[src/rtl/freq_meter_pkg.sv]
`default_nettype none
// ============================================================================
// Module      : freq_meter_pkg
// Description : Shared FSM encoding and gate-window helpers for freq_meter.
// Revision    : 1.0 - initial release
// ============================================================================
package freq_meter_pkg;

    localparam logic [0:0] ST_IDLE    = 1'b0;
    localparam logic [0:0] ST_MEASURE = 1'b1;

    localparam int GATE_BITS_DEF = 8;
    localparam int GATE_LAST     = (1 << GATE_BITS_DEF) - 1;
    localparam int SYNC_MIN      = 2;

    // Terminal gate count for an arbitrary window width.
    function automatic int gate_last(input int gate_bits);
        return (1 << gate_bits) - 1;
    endfunction

endpackage
`default_nettype wire

[src/rtl/freq_meter_sync_edge_det.sv]
`default_nettype none
// ============================================================================
// Module      : sync_edge_det
// Description : Multi-stage synchroniser followed by a rising-edge detector.
// Revision    : 1.0 - initial release
// ============================================================================
module sync_edge_det
    import freq_meter_pkg::*;
#(
    parameter int SYNC_STAGES = 2
) (
    input  logic clk_in,
    input  logic rst_in,
    input  logic sig_in,
    output logic rise
);

    // Chains shorter than two flops are not metastability-safe.
    localparam int STAGES = (SYNC_STAGES < SYNC_MIN) ? SYNC_MIN : SYNC_STAGES;

    logic [STAGES-1:0] sync_chain;
    logic              sync_dly;

    always_ff @(posedge clk_in or posedge rst_in) begin
        if (rst_in) begin
            sync_chain <= '0;
            sync_dly   <= 1'b0;
        end else begin
            sync_chain <= {sync_chain[STAGES-2:0], sig_in};
            sync_dly   <= sync_chain[STAGES-1];
        end
    end

    assign rise = sync_chain[STAGES-1] & ~sync_dly;

endmodule
`default_nettype wire

[src/rtl/freq_meter.sv]
`default_nettype none
// ============================================================================
// Module      : freq_meter
// Description : Counts rising edges of sig_in over a 2^GATE_BITS cycle window.
// Revision    : 1.0 - initial release
// ============================================================================
module freq_meter
    import freq_meter_pkg::*;
#(
    parameter int GATE_BITS   = 8,
    parameter int CNT_BITS    = 8,
    parameter int SYNC_STAGES = 2
) (
    input  logic                clk_in,
    input  logic                rst_in,
    input  logic                sig_in,
    input  logic                start_in,
    input  logic                cont_in,
    output logic [CNT_BITS-1:0] count_out,
    output logic                valid_out,
    output logic                ovf_out,
    output logic                busy_out
);

    localparam logic [GATE_BITS-1:0] LAST = GATE_BITS'(gate_last(GATE_BITS));

    logic                 rise;
    logic [0:0]           state;
    logic [GATE_BITS-1:0] gate_cnt;
    logic [CNT_BITS-1:0]  edge_cnt;
    logic [CNT_BITS-1:0]  edge_next;
    logic                 ovf_flag;
    logic                 ovf_next;
    logic                 terminal;

    sync_edge_det #(
        .SYNC_STAGES (SYNC_STAGES)
    ) u_sync_edge_det (
        .clk_in (clk_in),
        .rst_in (rst_in),
        .sig_in (sig_in),
        .rise   (rise)
    );

    // Saturating edge count; a blocked increment marks the window as overflowed.
    always_comb begin
        edge_next = edge_cnt;
        ovf_next  = ovf_flag;
        if (rise) begin
            if (&edge_cnt) begin
                ovf_next = 1'b1;
            end else begin
                edge_next = edge_cnt + 1'b1;
            end
        end
    end

    assign terminal = (gate_cnt == LAST);

    always_ff @(posedge clk_in or posedge rst_in) begin
        if (rst_in) begin
            state     <= ST_IDLE;
            gate_cnt  <= '0;
            edge_cnt  <= '0;
            ovf_flag  <= 1'b0;
            count_out <= '0;
            valid_out <= 1'b0;
            ovf_out   <= 1'b0;
            busy_out  <= 1'b0;
        end else begin
            valid_out <= 1'b0;
            case (state)
                ST_IDLE: begin
                    if (start_in || cont_in) begin
                        state    <= ST_MEASURE;
                        busy_out <= 1'b1;
                        gate_cnt <= '0;
                        edge_cnt <= '0;
                        ovf_flag <= 1'b0;
                    end
                end
                ST_MEASURE: begin
                    if (terminal) begin
                        count_out <= edge_next;
                        ovf_out   <= ovf_next;
                        valid_out <= 1'b1;
                        gate_cnt  <= '0;
                        edge_cnt  <= '0;
                        ovf_flag  <= 1'b0;
                        // Continuous mode re-arms with no dead cycle.
                        if (!cont_in) begin
                            state    <= ST_IDLE;
                            busy_out <= 1'b0;
                        end
                    end else begin
                        gate_cnt <= gate_cnt + 1'b1;
                        edge_cnt <= edge_next;
                        ovf_flag <= ovf_next;
                    end
                end
                default: begin
                    state    <= ST_IDLE;
                    busy_out <= 1'b0;
                end
            endcase
        end
    end

endmodule
`default_nettype wire

[config.mk]
export PLATFORM = ihp-sg13g2
export DESIGN_NAME = freq_meter
export DESIGN_NICKNAME = d
export VERILOG_FILES = /design/src/rtl/freq_meter_pkg.sv /design/src/rtl/freq_meter_sync_edge_det.sv /design/src/rtl/freq_meter.sv
export SDC_FILE = /design/constraint.sdc
export NUM_CORES = 1
export LEC_CHECK = 0
export BUFFER_PORTS_ARGS = -buffer_cell sg13g2_buf_4
export CAP_MARGIN = 5
export CORE_MARGIN = 17
export CORE_UTILIZATION = 62
export CTS_CLUSTER_DIAMETER = 40
export DETAILED_ROUTE_END_ITERATION = 16
export MAX_ROUTING_LAYER = Metal4
export PLACE_DENSITY_LB_ADDON = 0.15
export SLEW_MARGIN = 20
export SYNTH_ARGS = -nofsm -noshare
export SYNTH_HDL_FRONTEND = slang
export SYNTH_SLANG_ARGS = --single-unit
[constraint.sdc]
create_clock -name clk_in -period 2.2 [get_ports clk_in]
set_clock_uncertainty 0.15 [all_clocks]
set_input_delay 0.22 -clock clk_in [delete_from_list [all_inputs] [get_ports clk_in]]
set_output_delay 0.22 -clock clk_in [all_outputs]
set_load 0.02 [all_outputs]
**After elaboration in Yosys (flattened, before gate mapping)**

Cells that the tools add are included.

- Mux-type cells: 22
- Reduce and logical (&&, ||, !) cells: 4
- Add/subtract/negate cells: 2
- Eq/ne operators: 4
- Bitwise logic cells: 3

Operator list:

| operator | number |
|---|---|
| $mux W8 | 5 |
| $pmux W8 S2 | 2 |
| $add A8 B1 Y8 const B | 2 |
| $mux W1 | 12 |
| $eq A8 B8 Y1 const B | 1 |
| $reduce_and A8 Y1 | 1 |
| $pmux W1 S2 | 3 |
| $ne A2 B2 Y1 const B | 2 |
| $reduce_and A3 Y1 | 1 |
| $ne A2 B1 Y1 const B | 1 |
| $not A1 Y1 | 2 |
| $reduce_and A2 Y1 | 1 |
| $and A1 B1 Y1 | 1 |
| $logic_or A1 B1 Y1 | 1 |

- Word-level logic and storage cells: 45
- Input port bits: 5
- Bits in registers: 32

**Longest topological paths before layout**

Gate-level depths: netlist of the first run.

- Depth after elaboration: 5
- Gate-level depth with buffers: 6

**Cells and area by module**

A second synthesis of the first run with hierarchy kept.

- Cell total of the unflattened synthesis: 157
- Area, all modules: 2730.5 µm²

By module, submodules not included:

| module | area an instance (µm²) | cells each | sequential area each (µm²) | instances |
|---|---|---|---|---|
| freq_meter | 2565.4 | 152 | 1420.7 | 1 |
| sync_edge_det | 165.1 | 5 | 147.0 | 1 |

**Worst setup path after synthesis of the first run**

No wires, ideal clock.

- Path kind: register to register
- From: reg gate_cnt[1]
- To: reg count_out[1]
- Arrival: 817 ps
- Library setup time: 123 ps
- Path slack: 1110 ps
- Path buffers: 1
- Cell stages (with the launch flop): 6
- Path through: dfrbpq_1 > and4_1 > nand4_1 > buf_4 > nor4_2 > a21oi_1

- Cells in the longest elaborated chain, start to end: 2

RTL lines:

| element | line | text |
|---|---|---|
| start: declaration | freq_meter.sv:29 | `logic [GATE_BITS-1:0] gate_cnt;` |
| start signal: assignment | freq_meter.sv:96 | `gate_cnt <= gate_cnt + 1'b1;` |
| $eq A8 B8 Y1 | freq_meter.sv:58 | `assign terminal = (gate_cnt == LAST);` |
| $reduce_and A2 Y1 (no source line) | -- |  |
| end signal: assignment | freq_meter.sv:84 | `count_out <= edge_next;` |
| end: declaration | freq_meter.sv:19 | `output logic [CNT_BITS-1:0] count_out,` |

Every way passes these cells.
A chain may end at the register's enable or synchronous reset.

**Worst setup path after layout of the first run**

- From: reg gate_cnt[1]
- To: reg count_out[0]

Same word-level chain as after synthesis.

==> impl_metrics.py, run 1 <==
metrics = {
    "logic_synthesis": {
        "synth_cell_type_count": 31,
        "synth.most_common_cell": "dfrbpq_1",
        "synth_top_area_cell": "dfrbpq_1",
        "ys.flop_type": "dfrbpq_1",
        "synth_area_leaders": "dfrbpq_1 (54%), o21ai_1 (7.2%), nand2_1 (3.8%), nand3_1 (3.5%), a21oi_1 (3.1%)",
        "syn-instance-count": 166,
        "synthTopCellsByCount": "dfrbpq_1 (32), o21ai_1 (23), nand2_1 (15)",
        "ys_warn_count": 1,
        "seq_area_frac_synth": 0.543,
        "syn_area_um2": 2880,
        "syn_nets": 171,
        "ys_ff_latch": 32,
        "syn_avg_cell_area_um2": 17.4,
        "synth_top_area_frac": 0.543,
    },
    "drt": {
        "dr.pass1.iters": 4,
        "drc": 0,
        "viasPerCell": 6.40,
        "routed_wl_um": 4210,
        "drt_iter0_markers": 104,
        "wl_per_cell_um": 21.8,
        "vias": 1235,
        "ant_nets": 0,
    },
    "pwr": {
        "p_leak_uw": 0.0930,
        "p_per_area_nw_per_um2": 453,
        "peakVddDrop_v": 0.00282,
    },
    "grt": {
        "grt_max_degree": 9,
        "antenna_found_initial": 0,
        "grt_pass1_vias": 1244,
        "grt_use_total": 0.0851,
        "overflow": 0,
        "grt_pass1_wl_um": 7060,
    },
    "floorplanning": {
        "rows": 17,
        "nWellTaps": 0,
        "start_util": 0.663,
        "die_x_um": 102,
        "pin_count": 16,
        "die_y_um": 102,
        "die_area_um2": 10400,
        "coreArea_um2": 4350,
    },
    "clock_network": {
        "cts.sinks": 32,
        "clockBufferDepth": 2,
        "ctsResizeCount": 0,
        "numCtsBuffers": 9,
        "h-tree-depth": 3,
        "clkSlewWorstSetupHoldPaths_ns": 0.05,
        "clockRootBuffer": "buf_2",
        "clk_latency_ns": 0.23,
        "cts_tree": "built",
    },
    "critical_path": {
        "reg2reg_slack_ns": 0.62,
        "path_class": "reg -> reg",
        "worstSetupEndpointType": "flop",
        "required_ns": 2.15,
        "critPathTopFamily": "simple AND/OR/NAND/NOR gates",
        "rr_worst_depth": 5,
        "crit_arrival_ns": 1.54,
        "reg2reg_to": "count_out[0]$_DFFE_PP0P_",
        "path_cells": "and4_1 > nand4_1 > buf_1 > nand2_1 > o21ai_1",
        "slowest_stage": "nand4_1",
        "crit_fanout": 8,
        "regToRegStartpoint": "gate_cnt[1]$_DFFE_PP0P_",
        "worst-path-buf-inv": 1,
        "cp-start-kind": "flop",
        "slowest_delay_ns": 0.48,
    },
    "placement": {
        "hpwl_um": 3180,
        "portBuffers": 15,
        "dp_cells": 183,
        "place.gp.congestion": 0.586,
        "placed_cell_area_um2": 3070,
    },
    "timing": {
        "post-route-period-util": 0.720,
        "maxSlewHeadroom": 0.784,
        "grt_setup_unrepaired": "no",
        "finalSetupViolations": 0,
        "fin_crit_ns": 1.58,
        "drv_fanout": 0,
        "fin_tns_setup_ns": 0,
        "holdWs_ns": 0.0494,
        "hold_viol": 0,
        "tightest_slew_ns": 0.541,
        "slew_violations": 0,
        "timing.fmax_mhz": 632,
    },
    "hold_path": {
        "holdCritStartpoint": "u_sync_edge_det.sync_chain[0]$_DFF_PP0_",
        "worst_hold_path_type": "reg -> reg",
        "min_path_cells": 0,
        "min_to": "u_sync_edge_det.sync_chain[1]$_DFF_PP0_",
    },
    "cells_and_area": {
        "stdcell_count": 193,
        "fill_cells": 193,
        "area.sequential_um2": 1570,
        "post-route-util": 0.728,
        "syn_to_final_growth_pct": 9.75,
        "final_nets": 200,
        "drive_gt1_frac": 0.150,
        "multi_input_area_um2": 1140,
        "postLayoutCellArea_um2": 3170,
        "antennaDiodeCount": 0,
    },
    "outcome": {
        "status": "finished clean",
    },
    "job": {
        "drv_cap": 0,
    },
}
## final cells by class
class	count	area share
Sequential cell	32	0.495
Clock buffer	9	0.0258
Inverter	14	0.0241
Timing Repair Buffer	25	0.0946
Multi-Input combinational cell	113	0.360
## stage by stage
| step | power (uW) | setup slack [ns] |
|---|---|---|
| floorplan | 1170 | 1.07 |
| global placement | 1230 | 0.700 |
| detailed placement | 1240 | 0.604 |
| CTS | 1440 | 0.605 |
| global route | 1500 | 0.474 |
| finish | 1430 | 0.617 |
## cell families after synthesis
family,synth area share
and+or+nand+nor,0.223
AOI/OAI and AO/OA,0.133
DFF,0.543
buffers and inverters,0.0610
muxes,0.0252
xor gates and xnor gates,0.0151
## how the worst max path moves through the flow
stage	cells past startpoint	slack, ns	to	start
after floorplan	1	1.07	busy_out$_DFFE_PP0P_	rst_in
after global placement	5	0.70	count_out[0]$_DFFE_PP0P_	gate_cnt[1]$_DFFE_PP0P_
after global routing	4	0.47	count_out[3]$_DFFE_PP0P_	gate_cnt[1]$_DFFE_PP0P_
after detailed placement	5	0.60	count_out[0]$_DFFE_PP0P_	gate_cnt[1]$_DFFE_PP0P_
final	5	0.62	count_out[0]$_DFFE_PP0P_	gate_cnt[1]$_DFFE_PP0P_
after CTS	5	0.60	count_out[0]$_DFFE_PP0P_	gate_cnt[1]$_DFFE_PP0P_
## report_power, final
part           internal (uW)  switching (uW)
clock network           80.1             124
logic                   89.1             105
registers                946            90.2
total                   1120             319
## layout by cell type (no fill, tap or decap), drive strengths merged
cell	Yosys	final
mux2	4	4
nand2b	2	2
nor2	9	9
nor4	3	3
a21oi	11	11
or2	3	3
and4	3	3
buf	7	33
o21ai	23	23
or3	2	2
a22oi	4	4
a21o	2	2
dlygate4sd3	0	1
nand2	15	15
xnor2	2	2
inv	14	14
xor2	1	1
and3	2	2
nand3	11	11
nand3b	1	1
and2	2	2
nor2b	2	2
nor3	5	5
dfrbpq	32	32
nand4	4	4
or4	2	2
## metal layers
metal,up-vias,wire (um),track usage
Metal4,0,120,0.00233
Metal2,552,2280,0.161
Metal3,25,1800,0.0901
Metal5,-,0,-
Metal1,658,-,-
## registers in the layout, indices dropped and copies added (netlist names)
register                    cells
edge_cnt                        8
u_sync_edge_det.sync_dly        1
state                           1
u_sync_edge_det.sync_chain      2
count_out                       8
busy_out                        1
ovf_out                         1
gate_cnt                        8
ovf_flag                        1
valid_out                       1
## timing repair
action / in CTS / in global routing
hold endpoints to repair: 1 / 0
setup buffers: 0 / 0
hold buffers: 1 / 0
(Power assumes the default switching activity.)
==> inputs of run 2 (changes only) <==
--- a/config.mk
+++ b/config.mk
@@ -8,7 +8,7 @@
 export BUFFER_PORTS_ARGS = -buffer_cell sg13g2_buf_4
 export CAP_MARGIN = 5
 export CORE_MARGIN = 17
-export CORE_UTILIZATION = 62
+export CORE_UTILIZATION = 52
 export CTS_CLUSTER_DIAMETER = 40
 export DETAILED_ROUTE_END_ITERATION = 16
 export MAX_ROUTING_LAYER = Metal4
==> constraint.sdc (replaced) <==
create_clock -name clk_in -period 1.45 [get_ports clk_in]
set_clock_uncertainty 0.15 [all_clocks]
set_input_delay 0.145 -clock clk_in [delete_from_list [all_inputs] [get_ports clk_in]]
set_output_delay 0.145 -clock clk_in [all_outputs]
set_load 0.02 [all_outputs]
==> impl_metrics.py, run 2 (synthesis gave the netlist of run 1 again) <==
metrics = {
    "outcome": {
        "status": "finished clean",
    },
    "timing": {
        "grt_setup_unrepaired": "no",
        "finalSetupViolations": 0,
        "slew_violations": 0,
        "maxSlewHeadroom": 0.871,
        "post-route-period-util": 0.896,
        "tightest_slew_ns": 0.325,
        "timing.fmax_mhz": 770,
        "hold_viol": 0,
        "worst_slack_ns": 0.151,
        "fin_crit_ns": 1.30,
        "drv_fanout": 0,
        "holdWs_ns": 0.0246,
        "fin_tns_setup_ns": 0,
    },
    "pwr": {
        "combPwrFrac": 0.131,
        "p_per_area_nw_per_um2": 699,
        "seqPwrFrac": 0.687,
        "p_int_uw": 1810,
        "p_leak_uw": 0.144,
        "peakVddDrop_v": 0.0131,
        "p_clk_frac": 0.182,
        "p_sw_frac": 0.213,
        "p_switching_uw": 489,
    },
    "critical_path": {
        "reg2reg_to": "count_out[2]$_DFFE_PP0P_",
        "reg2reg_slack_ns": 0.15,
        "crit_fanout": 8,
        "cp-start-kind": "flop",
        "required_ns": 1.39,
        "worstSetupEndpointType": "flop",
        "rr_worst_depth": 5,
        "regToRegStartpoint": "gate_cnt[1]$_DFFE_PP0P_",
        "path_class": "reg -> reg",
        "crit_arrival_ns": 1.24,
    },
    "floorplanning": {
        "die_x_um": 108,
        "start_util": 0.543,
        "rows": 19,
        "coreArea_um2": 5310,
        "die_area_um2": 11800,
        "nWellTaps": 0,
        "pin_count": 16,
        "die_y_um": 108,
    },
    "drt": {
        "vias": 1276,
        "routed-wl-metal4_um": 98,
        "drc": 0,
        "ant_nets": 0,
        "wl_metal3_um": 1950,
        "dr.pass1.iters": 4,
        "routed_wl_um": 4460,
        "viasPerCell": 6.38,
        "drt-metal2-wl_um": 2410,
        "wl_per_cell_um": 22.3,
        "drt_iter0_markers": 76,
    },
    "job": {
        "drv_cap": 0,
    },
    "hold_path": {
        "worst_hold_path_type": "in -> reg",
        "min_path_cells": 3,
        "holdCritStartpoint": "cont_in",
        "min_to": "state$_DFF_PP0_",
    },
    "clock_network": {
        "cts.sinks": 32,
        "numCtsBuffers": 9,
        "clockBufferDepth": 2,
        "cts_setup_buffers": 0,
        "ctsResizeCount": 0,
        "clockRootBuffer": "buf_4",
        "clk_latency_ns": 0.22,
        "clkSlewWorstSetupHoldPaths_ns": 0.04,
        "cts_tree": "built",
        "h-tree-depth": 3,
    },
    "placement": {
        "hpwl_um": 3320,
        "placed_cell_area_um2": 3140,
        "dp_cells": 190,
        "place.gp.congestion": 0.569,
        "post-place-ws_ns": 0.162,
        "portBuffers": 15,
    },
    "cells_and_area": {
        "fill_cells": 288,
        "drive_gt1_frac": 0.165,
        "syn_to_final_growth_pct": 14.0,
        "postLayoutCellArea_um2": 3290,
        "top_regs": "count_out x8, edge_cnt x8, gate_cnt x8",
        "final_cell_mix": "dfrbpq_1 (32), buf_4 (24), o21ai_1 (23)",
        "stdcell_count": 200,
        "layout_commonest_cell": "dfrbpq_1",
        "final_nets": 207,
        "antennaDiodeCount": 0,
    },
    "grt": {
        "grt_use_total": 0.0809,
        "grt_pass1_wl_um": 7570,
        "overflow": 0,
        "grt_max_degree": 9,
        "grt_pass1_vias": 1294,
        "antenna_found_initial": 0,
    },
}
## run 2: cell count changes in the layout (fill, tap and decap cells not counted), sizes merged
cell / before / now
buf: 33 / 40
## run 2: cell type report
type,instances,area (um^2),share of cell area
flip-flops and latches,32,1570,0.477
inverters,14,76.2,0.0232
repair buffers,32,372,0.113
multi-input cells,113,1140,0.347
clock buffers,9,131,0.0397
## run 2: repair_timing
item | in CTS | in global routing
endpoints found under the setup margin | 0 | 0
hold endpoints to repair | 1 | 0
hold buffers | 1 | 0
## run 2: critical path, stage by stage, from the launching register on
cell	delay (ns)
dfrbpq_1	0.24
and4_1	0.22
nand4_1	0.14
buf_1	0.20
buf_1	0.14
o21ai_1	0.09
## run 2: layer usage
metal | vias up | share of wire | global-route usage
Metal1 | 673 | - | -
Metal2 | 583 | 0.54 | 0.154
Metal3 | 20 | 0.44 | 0.0868
Metal4 | 0 | 0.022 | 0
Metal5 | - | 0 | -
## run 2: power by group through the flow
stage,sequential (uW),combinational [uW],clock (uW)
after CTS,1570,302,434
after global routing,1600,342,476
after global placement,1580,291,0
final,1580,300,419
after floorplan,1560,214,0
after detailed placement,1590,298,0
## run 2: stage by stage
stage	util	total power [uW]
floorplan	-	1770
global placement	0.592	1870
detailed placement	0.592	1890
CTS	0.619	2310
global route	0.619	2420
finish	0.619	2300
## run 2: how the worst max path moves through the flow
| stage | start | to | slack (ns) | cells past startpoint |
|---|---|---|---|---|
| after floorplan | gate_cnt[1]$_DFFE_PP0P_ | count_out[1]$_DFFE_PP0P_ | 0.36 | 5 |
| after global placement | gate_cnt[1]$_DFFE_PP0P_ | count_out[1]$_DFFE_PP0P_ | 0.18 | 5 |
| after detailed placement | gate_cnt[0]$_DFFE_PP0P_ | count_out[2]$_DFFE_PP0P_ | 0.16 | 5 |
| after CTS | gate_cnt[1]$_DFFE_PP0P_ | count_out[2]$_DFFE_PP0P_ | 0.16 | 5 |
| after global routing | gate_cnt[1]$_DFFE_PP0P_ | count_out[1]$_DFFE_PP0P_ | 0.05 | 5 |
| final | gate_cnt[1]$_DFFE_PP0P_ | count_out[2]$_DFFE_PP0P_ | 0.15 | 5 |
==> inputs of run 3 (changes only) <==
--- a/config.mk
+++ b/config.mk
@@ -8,7 +8,7 @@
 export BUFFER_PORTS_ARGS = -buffer_cell sg13g2_buf_4
 export CAP_MARGIN = 5
 export CORE_MARGIN = 17
-export CORE_UTILIZATION = 52
+export CORE_UTILIZATION = 37
 export CTS_CLUSTER_DIAMETER = 40
 export DETAILED_ROUTE_END_ITERATION = 16
 export MAX_ROUTING_LAYER = Metal4
==> impl_metrics.py, run 3 (synthesis gave the netlist of run 1 again) <==
metrics = {
    "critical_path": {
        "required_ns": 1.39,
        "worstSetupEndpointType": "flop",
        "path_common_cell": "buf_1",
        "slowest_stage": "dfrbpq_1",
        "path_class": "reg -> reg",
        "regToRegStartpoint": "gate_cnt[1]$_DFFE_PP0P_",
        "cp-startpoint": "gate_cnt[1]$_DFFE_PP0P_",
        "crit_fanout": 6,
        "path_cells": "and4_1 > nand4_1 > buf_1 > buf_1 > o21ai_1",
        "slowest_delay_ns": 0.24,
        "cp-start-kind": "flop",
        "crit_arrival_ns": 1.26,
    },
    "grt": {
        "grt_use_total": 0.0681,
        "grt_pass1_wl_um": 7820,
        "overflow": 0,
        "grt_max_degree": 9,
        "grtUsagemetal2": 0.123,
        "grtUsagemetal3": 0.0780,
        "busiest_layer": "Metal2",
        "grt_pass1_vias": 1314,
        "metal4_usage": 0,
        "antenna_found_initial": 0,
    },
    "drt": {
        "drc": 0,
        "viasPerCell": 6.28,
        "ant_nets": 0,
        "wl_per_cell_um": 23.2,
        "dr.pass1.iters": 4,
        "vias": 1244,
        "routed_wl_um": 4600,
        "drt_iter0_markers": 85,
    },
    "cells_and_area": {
        "antennaDiodeCount": 0,
        "multi_input_area_um2": 1140,
        "final_cell_mix": "dfrbpq_1 (32), buf_4 (25), o21ai_1 (23)",
        "fill_cells": 453,
        "syn_to_final_growth_pct": 13.0,
        "area.sequential_um2": 1570,
        "layout_commonest_cell": "dfrbpq_1",
        "top_regs": "count_out x8, edge_cnt x8, gate_cnt x8",
        "final_nets": 205,
        "drive_gt1_frac": 0.157,
        "post-route-util": 0.446,
    },
    "floorplanning": {
        "coreArea_um2": 7300,
        "rows": 22,
        "pin_count": 16,
        "die_x_um": 122,
        "nWellTaps": 0,
        "die_y_um": 122,
        "die_area_um2": 15000,
        "start_util": 0.395,
    },
    "timing": {
        "drv_fanout": 0,
        "maxSlewHeadroom": 0.864,
        "post-route-period-util": 0.914,
        "timing.fmax_mhz": 755,
        "slew_violations": 0,
        "finalSetupViolations": 0,
        "fin_crit_ns": 1.32,
        "grt_setup_unrepaired": "no",
        "hold_viol": 0,
        "fin_tns_setup_ns": 0,
        "tightest_slew_ns": 0.342,
    },
    "clock_network": {
        "clkSlewWorstSetupHoldPaths_ns": 0.04,
        "clk_latency_ns": 0.22,
        "cts_tree": "built",
        "h-tree-depth": 3,
        "clockBufferDepth": 2,
        "numCtsBuffers": 9,
        "cts_setup_buffers": 0,
        "cts.sinks": 32,
        "clockRootBuffer": "buf_4",
    },
    "placement": {
        "hpwl_um": 3520,
        "portBuffers": 15,
        "place.gp.congestion": 0.558,
    },
    "job": {
        "drv_cap": 0,
    },
    "outcome": {
        "status": "finished clean",
    },
    "hold_path": {
        "worst_hold_path_type": "in -> reg",
        "holdCritStartpoint": "cont_in",
    },
    "pwr": {
        "p_leak_uw": 0.267,
        "peakVddDrop_v": 0.00762,
        "p_per_area_nw_per_um2": 703,
    },
}
## run 3: power by group
part	switching (uW)	internal (uW)	total, uW
sequential	134	1440	1570
clock	191	226	417
combinational	162	137	300
## run 3: final timing paths
check | slack (ns) | to | cells past startpoint
max in group asynchronous | 0.71 | gate_cnt[2]$_DFFE_PP0P_ | 3
min | 0.04 | state$_DFF_PP0_ | 3
min in group asynchronous | 0.14 | edge_cnt[3]$_DFFE_PP0P_ | 2
max reg2reg | 0.13 | count_out[5]$_DFFE_PP0P_ | 5
max | 0.13 | count_out[5]$_DFFE_PP0P_ | 5
min reg2reg | 0.05 | u_sync_edge_det.sync_chain[1]$_DFF_PP0_ | 0
## run 3: worst max-delay path, delay by kind of cell (launching register included)
kind                   cells  cell delay, ns
AND/OR/NAND/NOR            2            0.40
buffers and inverters      2            0.30
flip-flops                 1            0.24
AO/OA/AOI/OAI              1            0.11
## run 3: metrics by stage
stage               area, um^2  hold WS, ns  cells  total power, uW  worst slack, ns
floorplan                 2880       0.0272    166             1770            0.360
global placement          3110       0.0342    188             1870            0.187
detailed placement        3110       0.0342    188             1880            0.121
CTS                       3260       0.0314    198             2310            0.120
global route              3260       0.0368    198             2410           0.0115
finish                    3260       0.0377    198             2290            0.125
## run 3: what timing repair did
action,4_1_cts,5_1_grt
hold endpoints to repair,1,0
hold buffers,1,0
gates resized for setup,0,0
## run 3: area by class of cell
| class | instances | area share |
|---|---|---|
| clock buffer | 9 | 0.0401 |
| inverter | 14 | 0.0234 |
| multi-input combinational | 113 | 0.350 |
| sequential | 32 | 0.481 |
| timing repair buffer | 30 | 0.106 |
## run 3: metal layers
| metal | vias up | wire length, um |
|---|---|---|
| Metal5 | - | 0 |
| Metal2 | 546 | 2520 |
| Metal3 | 24 | 1900 |
| Metal1 | 674 | - |
| Metal4 | 0 | 177 |
